==> src/rtl/branch_resolve_unit.sv <==
// Two-stage, multi-channel branch resolver: condition, target, link, mispredict.
// Optional BRU_PERF_CNT_EN adds saturating resolved/mispredict counters.
module branch_resolve_unit #(
  parameter int XLEN   = 32,
  parameter int NUM_CH = 2,
  parameter int TAG_W  = 5
) (
  input  logic                    clock,
  input  logic                    reset,
  input  logic                    flush,
  input  logic [NUM_CH-1:0]       in_valid,
  output logic [NUM_CH-1:0]       in_ready,
  input  logic [NUM_CH*XLEN-1:0]  in_rs1,
  input  logic [NUM_CH*XLEN-1:0]  in_rs2,
  input  logic [NUM_CH*3-1:0]     in_func,
  input  logic [NUM_CH*XLEN-1:0]  in_pc,
  input  logic [NUM_CH*XLEN-1:0]  in_imm,
  input  logic [NUM_CH-1:0]       in_pred_taken,
  input  logic [NUM_CH*XLEN-1:0]  in_pred_target,
  input  logic [NUM_CH*TAG_W-1:0] in_tag,
  output logic [NUM_CH-1:0]       out_valid,
  input  logic [NUM_CH-1:0]       out_ready,
  output logic [NUM_CH-1:0]       out_take,
  output logic [NUM_CH*XLEN-1:0]  out_target,
  output logic [NUM_CH*XLEN-1:0]  out_link,
  output logic [NUM_CH-1:0]       out_mispredict,
  output logic [NUM_CH*TAG_W-1:0] out_tag
`ifdef BRU_PERF_CNT_EN
  ,
  output logic [31:0]             perf_resolved,
  output logic [31:0]             perf_mispred
`endif
);

  for (genvar c = 0; c < NUM_CH; c++) begin : g_ch
    logic [XLEN-1:0]  rs1, rs2, pc, imm, ptgt;
    logic [2:0]       func;
    logic [TAG_W-1:0] tag;
    logic             pt;

    assign rs1  = in_rs1[c*XLEN +: XLEN];
    assign rs2  = in_rs2[c*XLEN +: XLEN];
    assign pc   = in_pc[c*XLEN +: XLEN];
    assign imm  = in_imm[c*XLEN +: XLEN];
    assign ptgt = in_pred_target[c*XLEN +: XLEN];
    assign func = in_func[c*3 +: 3];
    assign tag  = in_tag[c*TAG_W +: TAG_W];
    assign pt   = in_pred_taken[c];

    logic take_d;

    // Direction decision on the raw operands, captured into S1
    always_comb begin
      take_d = 1'b0;
      unique case (func)
        3'b000:  take_d = (rs1 == rs2);
        3'b001:  take_d = (rs1 != rs2);
        3'b010:  take_d = ($signed(rs1) < $signed(rs2));
        3'b011:  take_d = ($signed(rs1) >= $signed(rs2));
        3'b100:  take_d = (rs1 < rs2);
        3'b101:  take_d = (rs1 >= rs2);
        default: take_d = 1'b1;
      endcase
    end

    logic             s1_valid, s1_take, s1_jalr, s1_pt;
    logic [XLEN-1:0]  s1_rs1, s1_pc, s1_imm, s1_ptgt;
    logic [TAG_W-1:0] s1_tag;

    logic             s2_valid, s2_take, s2_mis;
    logic [XLEN-1:0]  s2_target, s2_link;
    logic [TAG_W-1:0] s2_tag;

    logic s2_adv, s1_adv;
    assign s2_adv = !s2_valid || out_ready[c];
    assign s1_adv = !s1_valid || s2_adv;

    logic [XLEN-1:0] jalr_sum, taken_tgt;
    logic [XLEN-1:0] nxt_tgt, nxt_link;
    logic            nxt_mis;

    // Target/link/mispredict from S1 contents, wrapping mod 2^XLEN
    always_comb begin
      jalr_sum  = s1_rs1 + s1_imm;
      nxt_link  = s1_pc + XLEN'(4);
      taken_tgt = s1_jalr ? {jalr_sum[XLEN-1:1], 1'b0}
                          : s1_pc + s1_imm;
      nxt_tgt   = s1_take ? taken_tgt : nxt_link;
      nxt_mis   = (s1_take != s1_pt) ||
                  (s1_take && (nxt_tgt != s1_ptgt));
    end

    // Pipeline registers; reset beats flush, flush only kills valids
    always_ff @(posedge clock) begin
      if (reset) begin
        s1_valid  <= 1'b0;
        s1_take   <= 1'b0;
        s1_jalr   <= 1'b0;
        s1_pt     <= 1'b0;
        s1_rs1    <= '0;
        s1_pc     <= '0;
        s1_imm    <= '0;
        s1_ptgt   <= '0;
        s1_tag    <= '0;
        s2_valid  <= 1'b0;
        s2_take   <= 1'b0;
        s2_mis    <= 1'b0;
        s2_target <= '0;
        s2_link   <= '0;
        s2_tag    <= '0;
      end else if (flush) begin
        s1_valid <= 1'b0;
        s2_valid <= 1'b0;
      end else begin
        if (s2_adv) begin
          s2_valid <= s1_valid;
          if (s1_valid) begin
            s2_take   <= s1_take;
            s2_mis    <= nxt_mis;
            s2_target <= nxt_tgt;
            s2_link   <= nxt_link;
            s2_tag    <= s1_tag;
          end
        end
        if (s1_adv) begin
          s1_valid <= in_valid[c];
          if (in_valid[c]) begin
            s1_take <= take_d;
            s1_jalr <= (func == 3'b111);
            s1_pt   <= pt;
            s1_rs1  <= rs1;
            s1_pc   <= pc;
            s1_imm  <= imm;
            s1_ptgt <= ptgt;
            s1_tag  <= tag;
          end
        end
      end
    end

    assign in_ready[c]                  = s1_adv;
    assign out_valid[c]                 = s2_valid;
    assign out_take[c]                  = s2_take;
    assign out_mispredict[c]            = s2_mis;
    assign out_target[c*XLEN +: XLEN]   = s2_target;
    assign out_link[c*XLEN +: XLEN]     = s2_link;
    assign out_tag[c*TAG_W +: TAG_W]    = s2_tag;
  end

`ifdef BRU_PERF_CNT_EN
  logic [31:0] n_res, n_mis;
  logic [32:0] sum_res, sum_mis;

  // Per-cycle transfer counts across channels, with saturating sums
  always_comb begin
    n_res = '0;
    n_mis = '0;
    for (int i = 0; i < NUM_CH; i++) begin
      n_res = n_res + {31'b0, out_valid[i] & out_ready[i]};
      n_mis = n_mis + {31'b0, out_valid[i] & out_ready[i]
                              & out_mispredict[i]};
    end
    sum_res = {1'b0, perf_resolved} + {1'b0, n_res};
    sum_mis = {1'b0, perf_mispred} + {1'b0, n_mis};
  end

  // Counters ignore transfers that coincide with a flush
  always_ff @(posedge clock) begin
    if (reset) begin
      perf_resolved <= '0;
      perf_mispred  <= '0;
    end else if (!flush) begin
      perf_resolved <= sum_res[32] ? 32'hFFFF_FFFF : sum_res[31:0];
      perf_mispred  <= sum_mis[32] ? 32'hFFFF_FFFF : sum_mis[31:0];
    end
  end
`endif

endmodule

==> config.mk <==
export PLATFORM = ihp-sg13g2
export DESIGN_NAME = branch_resolve_unit
export DESIGN_NICKNAME = d
export VERILOG_FILES = /design/src/rtl/branch_resolve_unit.sv
export SDC_FILE = /design/constraint.sdc
export NUM_CORES = 1
export LEC_CHECK = 0
export BUFFER_PORTS_ARGS = -buffer_cell sg13g2_buf_2
export CAP_MARGIN = 15
export CORE_ASPECT_RATIO = 0.8
export CORE_MARGIN = 24
export CORE_UTILIZATION = 45
export CTS_CLUSTER_DIAMETER = 60
export DETAILED_ROUTE_END_ITERATION = 7
export HOLD_SLACK_MARGIN = 0.12
export PLACE_DENSITY = 0.68
export SETUP_SLACK_MARGIN = 0.5
export SLEW_MARGIN = 5
export SYNTH_ARGS = -nofsm -noshare
export SYNTH_HDL_FRONTEND = slang
export SYNTH_SLANG_ARGS = --single-unit
==> constraint.sdc <==
create_clock -name clock -period 3.1 [get_ports clock]
set_input_delay 0.31 -clock clock [delete_from_list [all_inputs] [get_ports clock]]
set_output_delay 0.31 -clock clock [all_outputs]
set_load 0.02 [all_outputs]
==> flow_metrics.tcl, run 1 <==
set metrics [dict create \
    status "finished with violations" \
    violations "max-fanout violations, negative setup slack" \
    dr.pass1.iters 5 \
    grt_pass1_wl_mm 259 \
    clock-root-buffer "buf_16" \
    die_x_um 456 \
    maxSlewViolCount 0 \
    synth_area_leaders "dfrbpq_1 (34%), nand2_1 (11%), a21oi_1 (8.2%), nor2_1 (5.5%), buf_1 (5.5%)" \
    tap_cells 0 \
    wirelength_mm 179 \
    place_congestion 0.570 \
    path_class "reg -> reg" \
    synth.distinct_cells 37 \
    hold_viol_final 0 \
    clkLatencyLatePin_ps 340 \
    vias 36200 \
    die_h_um 374 \
    cts_buffers 77 \
    dpl_cell_area_mm2 0.0666 \
    drv_fanout 1 \
    cp-end-kind "flop" \
    htreeDepth 4 \
    drive_gt1_share_pct 14.6 \
    start_util_pct 45.7 \
    syn2layout_area_growth_pct 26.6 \
    worstHoldPathCells 3 \
    busiest_layer "Metal2" \
    vias_per_cell 6.01 \
    synth_top_area_share_pct 34.2 \
    skew_ps 9.92 \
    yosysTopAreaCell "dfrbpq_1" \
    final_common_cell "nand2_1" \
    use_metal4_pct 0.391 \
    yosysWarnings 1 \
    ir_worst_vdd_mv 7.53 \
    syn-instance-count 4717 \
    period_needed_ps 3130 \
    period_share_pct 101 \
    setup_viol 1 \
    antenna_found_initial 0 \
    grtUsagemetal2_pct 29.2 \
    power_density_mw_per_mm2 204 \
    cts_buffer_depth 3 \
    postRouteAntennaNets 0 \
    ys_ff_latch 418 \
    yosysSeqAreaShare_pct 34.2 \
    cp_max_fo 5 \
    synth_area_per_cell_um2 12.7 \
    drtIter0Drc 2411 \
    syn_area_mm2 0.0599 \
    timing.critical_path.required_ps 3300 \
    drcViolationCount 0 \
    antennaDiodeCount 0 \
    worst-endpoint-arrival_ps 3320 \
    postLayoutCellArea_mm2 0.0759 \
    metal3_usage_pct 23.0 \
    grt_pass1_vias 35500 \
    relSlewSlack_pct 66.1 \
    hpwl_mm 146 \
    clock-sinks 418 \
    grt_overflow 0 \
    drv_cap 0 \
    grt_max_degree 17 \
    reg2reg_depth 21 \
    start_kind "flop" \
    row_count 85 \
    avgRoutedWirePerCell_um 29.8 \
    rsz0062_at_grt "true" \
    ios 491 \
    p_leak_nw 3870 \
    core_area_mm2 0.131 \
    clkTransAtPathRegs_ps 20 \
    max_freq_mhz 320 \
    fill_cells 7323 \
    worst_slack_ps -28.1 \
    final_cell_mix "nand2_1 (875), buf_2 (592), buf_1 (569)" \
    tightestPinTransition_ps 851 \
    cts_tree "built" \
    nets 6349 \
    grt_usage_pct 13.0 \
    finalSetupTns_ps -28.1 \
    port_buffers 490 \
    hold_slack_ps 183 \
    dieArea_mm2 0.171 \
    hold_path_class "in -> reg" \
    synth_ff_type "dfrbpq_1" \
]
[power by group]
| group | switching, mW | total (mW) | internal, mW |
|---|---|---|---|
| clock network | 1.91 | 5.92 | 4.01 |
| logic | 1.07 | 1.86 | 0.793 |
| registers | 0.152 | 7.70 | 7.55 |
| total | 3.13 | 15.5 | 12.4 |
[synthesized netlist by cell type (all sizes together), types with 46 or more instances]
cell type	number
nand2	886
buf	598
a21oi	544
nor2	469
dfrbpq	418
o21ai	208
nor3	174
xnor2	160
inv	132
nand3	127
and2	101
xor2	97
nor4	93
a221oi	85
nand2b	85
nor2b	83
nand4	79
or2	73
a22oi	63
a21o	46
[through the flow]
stage	setup slack [ps]	power [mW]	std cells	util [%]
after floorplan	232	8.75	5134	-
final	-28.1	15.5	6032	57.9
after detailed placement	-138	9.34	5586	50.8
after global placement	-72.8	9.31	5586	50.8
after global routing	-164	15.9	6032	57.9
after CTS	7.64	15.4	5981	57.2
[cell type report]
| cell class | instances | area (µm²) | share of cell area, % |
|---|---|---|---|
| Multi-Input combinational cell | 3568 | 34300 | 45.2 |
| Timing Repair Buffer | 1389 | 13300 | 17.5 |
| Clock buffer | 87 | 3860 | 5.09 |
| Clock inverter | 20 | 140 | 0.184 |
| Tie cell | 418 | 3030 | 4.00 |
| Sequential cell | 418 | 20500 | 27.1 |
| Inverter | 132 | 722 | 0.952 |
[path summary, 6_finish.rpt]
| kind | start | to | slack, ps |
|---|---|---|---|
| worst max-delay path | g_ch[0].s1_imm[1] | g_ch[0].s2_mis | -30 |
| worst min-delay path | in_pc[51] | g_ch[1].s1_pc[19] | 180 |
| worst max register to register | g_ch[0].s1_imm[1] | g_ch[0].s2_mis | -30 |
| worst min register to register | g_ch[1].s1_tag[2] | g_ch[1].s2_tag[2] | 290 |
[flip-flops by register name, indices dropped and copies added (netlist names)]
signal          flops
g_ch.s1_rs1        64
g_ch.s2_target     64
g_ch.s1_tag        10
g_ch.s2_mis         2
g_ch.s2_tag        10
g_ch.s1_imm        64
g_ch.s1_ptgt       64
g_ch.s1_pt          2
g_ch.s1_valid       2
g_ch.s1_take        2
g_ch.s2_valid       2
g_ch.s2_take        2
g_ch.s2_link       64
g_ch.s1_pc         64
g_ch.s1_jalr        2
[cells by family (layout without fill, tap and decap cells)]
family	after synthesis	after routing	share of synthesized area, %
XOR/XNOR	257	257	6.22
multiplexers	44	44	1.33
flip-flops	418	418	34.2
AND/OR/NAND/NOR	2321	2321	33.0
AO/OA/AOI/OAI	946	946	15.6
other	1	418	0.0121
buffers and inverters	730	1628	9.74
[layer usage]
layer / part of all wire, % / vias up / wire [µm]
Metal3: 48 / 1350 / 85700
Metal4: 4.9 / 21 / 8800
Metal5: 0.13 / - / 241
Metal2: 47 / 16700 / 84700
Metal1: - / 18200 / -
[worst max-delay path, cell delays in order (launching register included)]
cell      delay [ps]
dfrbpq_2         200
buf_2             90
nor2_2           100
or3_2            130
a22oi_1          120
buf_1            100
o21ai_1           90
buf_2            150
buf_1            140
and2_1           160
xor2_1           130
a22oi_1          120
o21ai_1           90
xnor2_1          120
or4_1            250
nor4_2           120
buf_2            130
nand4_1          150
or4_1            230
nor4_2           110
and4_1           180
a221oi_1          70
[timing repair]
item	4_1_cts	5_1_grt
pin swaps	84	113
gates resized for setup	76	111
hold endpoints to repair	205	6
setup buffers	83	45
endpoints found under the setup margin	23	30
hold buffers	205	6
Power figures use the tool's default switching activity.
==> run 2, diff against run 1 <==
--- a/config.mk
+++ b/config.mk
@@ -10,12 +10,11 @@
 export CORE_ASPECT_RATIO = 0.8
 export CORE_MARGIN = 24
 export CORE_UTILIZATION = 45
-export CTS_CLUSTER_DIAMETER = 60
 export DETAILED_ROUTE_END_ITERATION = 7
 export HOLD_SLACK_MARGIN = 0.12
-export PLACE_DENSITY = 0.68
 export SETUP_SLACK_MARGIN = 0.5
 export SLEW_MARGIN = 5
 export SYNTH_ARGS = -nofsm -noshare
 export SYNTH_HDL_FRONTEND = slang
 export SYNTH_SLANG_ARGS = --single-unit
+export TNS_END_PERCENT = 5
==> constraint.sdc (replaced) <==
create_clock -name clock -period 3.55 [get_ports clock]
set_input_delay 0.355 -clock clock [delete_from_list [all_inputs] [get_ports clock]]
set_output_delay 0.355 -clock clock [all_outputs]
set_load 0.02 [all_outputs]
==> run 2 against run 1 <==
Net effect: highest routed layer unchanged; worst setup slack better by 330 ps; combinational power is 25% lower; cell count is 7.0% lower; fmax is 3.8% lower; the run now ends clean; register-to-register slack better by 330 ps; power is 20% lower; core utilization is 4.9 points lower; via count is 7.0% lower; die area stayed put.
==> flow_metrics.tcl, run 2 (same netlist as run 1, synthesis figures left out) <==
set metrics [dict create \
    status "completed" \
    vias_per_cell 6.01 \
    core_area_mm2 0.131 \
    nets 5952 \
    period_needed_ps 3250 \
    tap_cells 0 \
    avgRoutedWirePerCell_um 30.0 \
    wirelength_mm 168 \
    tightestPinTransition_ps 534 \
    final_cell_mix "nand2_1 (882), a21oi_1 (536), buf_2 (520)" \
    die_x_um 456 \
    grt_usage_pct 12.3 \
    syn2layout_area_growth_pct 15.9 \
    cp-end-kind "flop" \
    clkLatencyLatePin_ps 310 \
    clock-root-buffer "buf_16" \
    final_common_cell "nand2_1" \
    vias 33700 \
    ios 491 \
    max_freq_mhz 307 \
    postRouteAntennaNets 0 \
    crit_top_cell "nor4_2" \
    path_class "reg -> reg" \
    setup_viol 0 \
    drv_fanout 0 \
    relSlewSlack_pct 78.7 \
    hpwl_mm 142 \
    p_leak_nw 4110 \
    crit_buf_inv 4 \
    worstPathCellList "buf_2 > nor2_1 > nor4_2 > buf_1 > nor3_2 > a21oi_2 > buf_1 > a22oi_1 > mux2_1 > nor4_2 > and4_1 > nor4_1 > nor4_2 > nand4_1 > nor4_2 > nand3_1 > nor4_2 > buf_1 > and4_1 > a221oi_1" \
    fin_cells 5609 \
    period_share_pct 91.6 \
    drv_cap 0 \
    port_buffers 490 \
    cts_buffer_depth 3 \
    grt_max_degree 9 \
    die_h_um 374 \
    clkTransAtPathRegs_ps 30 \
    start_util_pct 45.7 \
    place_congestion 0.584 \
    row_count 85 \
    finalSetupTns_ps 0 \
    fill_cells 7886 \
    maxSlewViolCount 0 \
    slowest_delay_ps 270 \
    start_kind "flop" \
    grt_pass1_wl_mm 246 \
    grt_pass1_vias 34200 \
    antenna_found_initial 0 \
    crit_family "simple AND/OR/NAND/NOR gates" \
    clock-sinks 418 \
    worst-endpoint-arrival_ps 3420 \
    hold_viol_final 0 \
    cts_buffers 62 \
    ir_worst_vdd_mv 9.71 \
    antennaDiodeCount 0 \
    totalPowerFinal_mw 12.3 \
    seqCellArea_mm2 0.0205 \
    cp_max_fo 6 \
    timing.critical_path.required_ps 3720 \
    drtIter0Drc 1803 \
    rsz0062_at_grt "true" \
    cts_hold_buf 0 \
    dieArea_mm2 0.171 \
    cpMaxStageDelayCell "nor4_2" \
    skew_ps 14.5 \
    dr.pass1.iters 5 \
    drive_gt1_share_pct 12.1 \
    multi_input_area_mm2 0.0339 \
    grt_overflow 0 \
    htreeDepth 3 \
    cts_tree "built" \
    dp.cells 5464 \
    drcViolationCount 0 \
    hold_path_class "in -> reg" \
    power_density_mw_per_mm2 178 \
]
==> run 2: changes by cell type in the layout (fill, tap and decap cells not counted), moves of 14 or more <==
cell / before / now
nor3_2: 20 / 5
dfrbpq_1: 389 / 406
nor4_2: 44 / 30
buf_2: 592 / 520
nor4_1: 49 / 63
a21oi_2: 32 / 8
buf_16: 83 / 66
dfrbpq_2: 29 / 12
buf_1: 569 / 479
a21oi_1: 512 / 536
dlygate4sd3_1: 211 / 0
nor3_1: 154 / 169
==> run 2: metrics by stage <==
step	worst slack, ps	cell area (µm²)	hold slack (ps)	util (%)
finish	298	69500	219	53.0
global route	106	69500	129	53.0
CTS	275	68900	142	52.5
detailed placement	-64.5	65500	283	50.0
global placement	-32.5	65500	279	50.0
floorplan	616	63000	271	-
==> run 2: what timing repair did <==
| item | in CTS | in global routing |
|---|---|---|
| setup endpoints to repair | 7 | 11 |
| setup buffers | 31 | 48 |
| pin swaps | 24 | 54 |
| resized for setup | 17 | 44 |
==> run 2: final timing paths <==
check | slack, ps | endpoint | from | cells past startpoint
max | 300 | g_ch[1].s2_mis | g_ch[1].s1_pc[2] | 20
min reg2reg | 290 | g_ch[0].s2_tag[4] | g_ch[0].s1_tag[4] | 2
min | 220 | g_ch[1].s1_imm[14] | in_imm[46] | 3
max reg2reg | 300 | g_ch[1].s2_mis | g_ch[1].s1_pc[2] | 20
==> run 2: where the power goes <==
| group | total, mW | internal (mW) | switching [mW] |
|---|---|---|---|
| Sequential | 6.73 | 6.59 | 0.140 |
| Combinational | 1.39 | 0.532 | 0.855 |
| Clock | 4.22 | 2.70 | 1.51 |
==> run 2: layer usage <==
metal   global-route usage (%)  vias to the layer above  wire length, µm
Metal5                   0.105                        -              520
Metal4                   0.104                       27             5010
Metal3                    23.4                      840            87100
Metal2                    25.6                    15400            75600
Metal1                       -                    17400                -
==> run 2: tightest hold or removal path, delay by kind of cell <==
kind	cells	cell delay, ps
AO/OA/AOI/OAI	1	50
buffers and inverters	1	60
AND/OR/NAND/NOR	1	30
==> run 2: cell type report <==
class,instances,area share (%)
Sequential cell,418,29.5
Clock buffer,66,4.31
Timing Repair Buffer,1007,12.0
Multi-Input combinational cell,3568,48.8
Inverter,132,1.04
Tie cell,418,4.37
==> run 3, diff against run 2 <==
--- a/config.mk
+++ b/config.mk
@@ -5,6 +5,7 @@
 export SDC_FILE = /design/constraint.sdc
 export NUM_CORES = 1
 export LEC_CHECK = 0
+export ABC_AREA = 1
 export BUFFER_PORTS_ARGS = -buffer_cell sg13g2_buf_2
 export CAP_MARGIN = 15
 export CORE_ASPECT_RATIO = 0.8
@@ -12,6 +13,7 @@
 export CORE_UTILIZATION = 45
 export DETAILED_ROUTE_END_ITERATION = 7
 export HOLD_SLACK_MARGIN = 0.12
+export PLACE_DENSITY = 0.66
 export SETUP_SLACK_MARGIN = 0.5
 export SLEW_MARGIN = 5
 export SYNTH_ARGS = -nofsm -noshare
==> run 3 against run 2 <==
Net effect: the run now ends with negative setup slack unresolved; synthesized cell count down 18%; hold slack better by 30 ps; clock power down 1%; die area down 15%; routed wire length down 20%; register-to-register slack worse by 380 ps; worst setup slack worse by 380 ps; first-iteration DRC count down 17%; sequential share of layout area up 3.7 points; via count down 16%; sequential cell count unchanged; global-route usage down 0.70 points; critical endpoint is now g_ch[0].s2_mis; largest cell class unchanged; highest routed layer unchanged.
==> flow_metrics.tcl, run 3 <==
set metrics [dict create \
    min_from "in_rs1[29]" \
    tap_cells 0 \
    skew_ps 9.36 \
    timing.critical_path.required_ps 3730 \
    fin_cells 5098 \
    postLayoutCellArea_mm2 0.0618 \
    path_class "reg -> reg" \
    grt_usage_pct 11.6 \
    synth_area_per_cell_um2 12.9 \
    start_kind "flop" \
    period_needed_ps 3630 \
    drtIter0Drc 1494 \
    cts_hold_buf 0 \
    period_share_pct 102 \
    rsz0062_at_grt "true" \
    worst-endpoint-arrival_ps 3810 \
    vias 28300 \
    maxSlewViolCount 0 \
    yosysWarnings 1 \
    synth_top_area_share_pct 41.0 \
    reg2reg_depth 38 \
    drv_cap 0 \
    clock-sinks 418 \
    slowest_delay_ps 200 \
    drcViolationCount 0 \
    power_density_mw_per_mm2 203 \
    cp-end-kind "flop" \
    r2r_end "g_ch[0].s2_mis" \
    core_area_mm2 0.110 \
    grt_max_degree 9 \
    synthMostInstantiatedCell "inv_1" \
    synth_area_leaders "dfrbpq_1 (41%), a21oi_1 (10%), o21ai_1 (9.8%), nand2_1 (8.2%), inv_1 (6.6%)" \
    final_common_cell "inv_1" \
    yosysTopAreaCell "dfrbpq_1" \
    yosysSeqAreaShare_pct 41.0 \
    p_leak_nw 3280 \
    nets 5441 \
    row_count 78 \
    tightestPinTransition_ps 574 \
    metal3_usage_pct 19.6 \
    ios 491 \
    hpwl_mm 115 \
    cts_buffer_depth 3 \
    hold_path_class "in -> reg" \
    worstHoldPathCells 3 \
    die_h_um 346 \
    grt_overflow 0 \
    status "finished with violations" \
    final_cell_mix "inv_1 (606), a21oi_1 (559), nand2_1 (545)" \
    dr_wl_metal3_mm 61.6 \
    synth_ff_type "dfrbpq_1" \
    reg2reg_setup_slack_ps -80 \
    place_congestion 0.514 \
    ir_worst_vdd_mv 9.11 \
    dpl_cell_area_mm2 0.0581 \
    clkLatencyLatePin_ps 300 \
    grtUsagemetal2_pct 27.1 \
    cts_buffers 62 \
    violations "negative setup slack" \
    clock-root-buffer "buf_16" \
    whs_endpoint "g_ch[0].s1_rs1[29]" \
    cp_max_fo 3 \
    start_util_pct 45.5 \
    totalPowerFinal_mw 12.5 \
    vias_per_cell 5.55 \
    die_x_um 420 \
    grt_pass1_wl_mm 197 \
    dieArea_mm2 0.145 \
    syn_area_mm2 0.0499 \
    antenna_found_initial 0 \
    dp.cells 4957 \
    synthTopCellsByCount "inv_1 (606), nand2_1 (566), a21oi_1 (563), o21ai_1 (537), dfrbpq_1 (418)" \
    avgRoutedWirePerCell_um 26.3 \
    syn2layout_area_growth_pct 23.7 \
    dr.pass1.iters 5 \
    setup_viol 1 \
    hold_viol_final 0 \
    clkTransAtPathRegs_ps 30 \
    antennaDiodeCount 0 \
    wirelength_mm 134 \
    max_freq_mhz 275 \
    drv_fanout 0 \
    ys_ff_latch 418 \
    busiest_layer "Metal2" \
    htreeDepth 3 \
    cpMaxStageDelayCell "dfrbpq_2" \
    metal2_length_mm 68.4 \
    worst_slack_ps -79.8 \
    finish.utilization_pct 56.3 \
    postRouteAntennaNets 0 \
    dr_wl_metal4_mm 3.99 \
    use_metal4_pct 0.322 \
    crit_top_cell "nand3_1" \
    grt_pass1_vias 28400 \
    drive_gt1_share_pct 16.0 \
    port_buffers 490 \
    syn-instance-count 3884 \
    cts_tree "built" \
    synth.distinct_cells 34 \
    r2r_start "g_ch[0].s1_imm[0]" \
    relSlewSlack_pct 77.1 \
]
[run 3: per-stage QoR]
| stage | setup slack, ps | hold WS (ps) | setup TNS, ps |
|---|---|---|---|
| after floorplan | 593 | 266 | 0 |
| final | -79.8 | 248 | -79.8 |
| after detailed placement | -64.3 | 277 | -64.3 |
| after CTS | 56.6 | 187 | 0 |
| after global routing | -321 | 200 | -1140 |
| after global placement | -3.73 | 275 | -3.73 |
[run 3: layer usage]
metal / share of wire, % / vias to the layer above
Metal5: 0.16 / -
Metal1: - / 14900
Metal4: 3.0 / 10
Metal3: 46 / 517
Metal2: 51 / 12900
[run 3: area by class of cell]
cell class | count | area, µm²
Inverter | 635 | 3510
Fill cell | 6421 | 47900
Clock buffer | 66 | 2990
Tie cell | 418 | 3030
Multi-Input combinational cell | 2615 | 23900
Timing Repair Buffer | 946 | 7790
Sequential cell | 418 | 20500
[run 3: report_power, final]
part | internal, mW | switching [mW]
Sequential | 6.69 | 0.118
Combinational | 0.561 | 0.986
Clock | 2.70 | 1.47
[run 3: worst max-delay path: cells and delay by family, from the launching register on]
kind                      cells  cell delay [ps]
buffers and inverters         2              170
DFF                           1              200
xor gates and xnor gates      1              120
and+or+nand+nor              31             2720
AOI/OAI and AO/OA             4              330
[run 3: worst max-delay path by stage]
stage | from | end | slack [ps] | cells after the start
after floorplan | g_ch[1].s1_pc[3] | g_ch[1].s2_mis | 590 | 40
after global placement | g_ch[0].s1_imm[1] | g_ch[0].s2_mis | -4 | 38
after detailed placement | g_ch[0].s1_imm[1] | g_ch[0].s2_mis | -60 | 38
after CTS | g_ch[0].s1_rs1[0] | g_ch[0].s2_mis | 60 | 38
after global routing | g_ch[0].s1_imm[1] | g_ch[0].s2_mis | -320 | 38
final | g_ch[0].s1_imm[0] | g_ch[0].s2_mis | -80 | 38
[run 3: timing repair]
item                       CTS  global route
pin swaps                   11            39
setup endpoints to repair   19            34
setup buffers               44            31
gates resized for setup     10            38
[run 3: logic make-up (layout without fill, tap and decap cells)]
kind of cell | Yosys count | count (layout) | synth area share [%]
AO/OA/AOI/OAI | 1139 | 1139 | 21.0
other | 1 | 418 | 0.0145
buffers and inverters | 850 | 1647 | 11.3
AND/OR/NAND/NOR | 1352 | 1352 | 23.1
XOR/XNOR | 123 | 123 | 3.58
multiplexers | 1 | 1 | 0.0363
flip-flops | 418 | 418 | 41.0
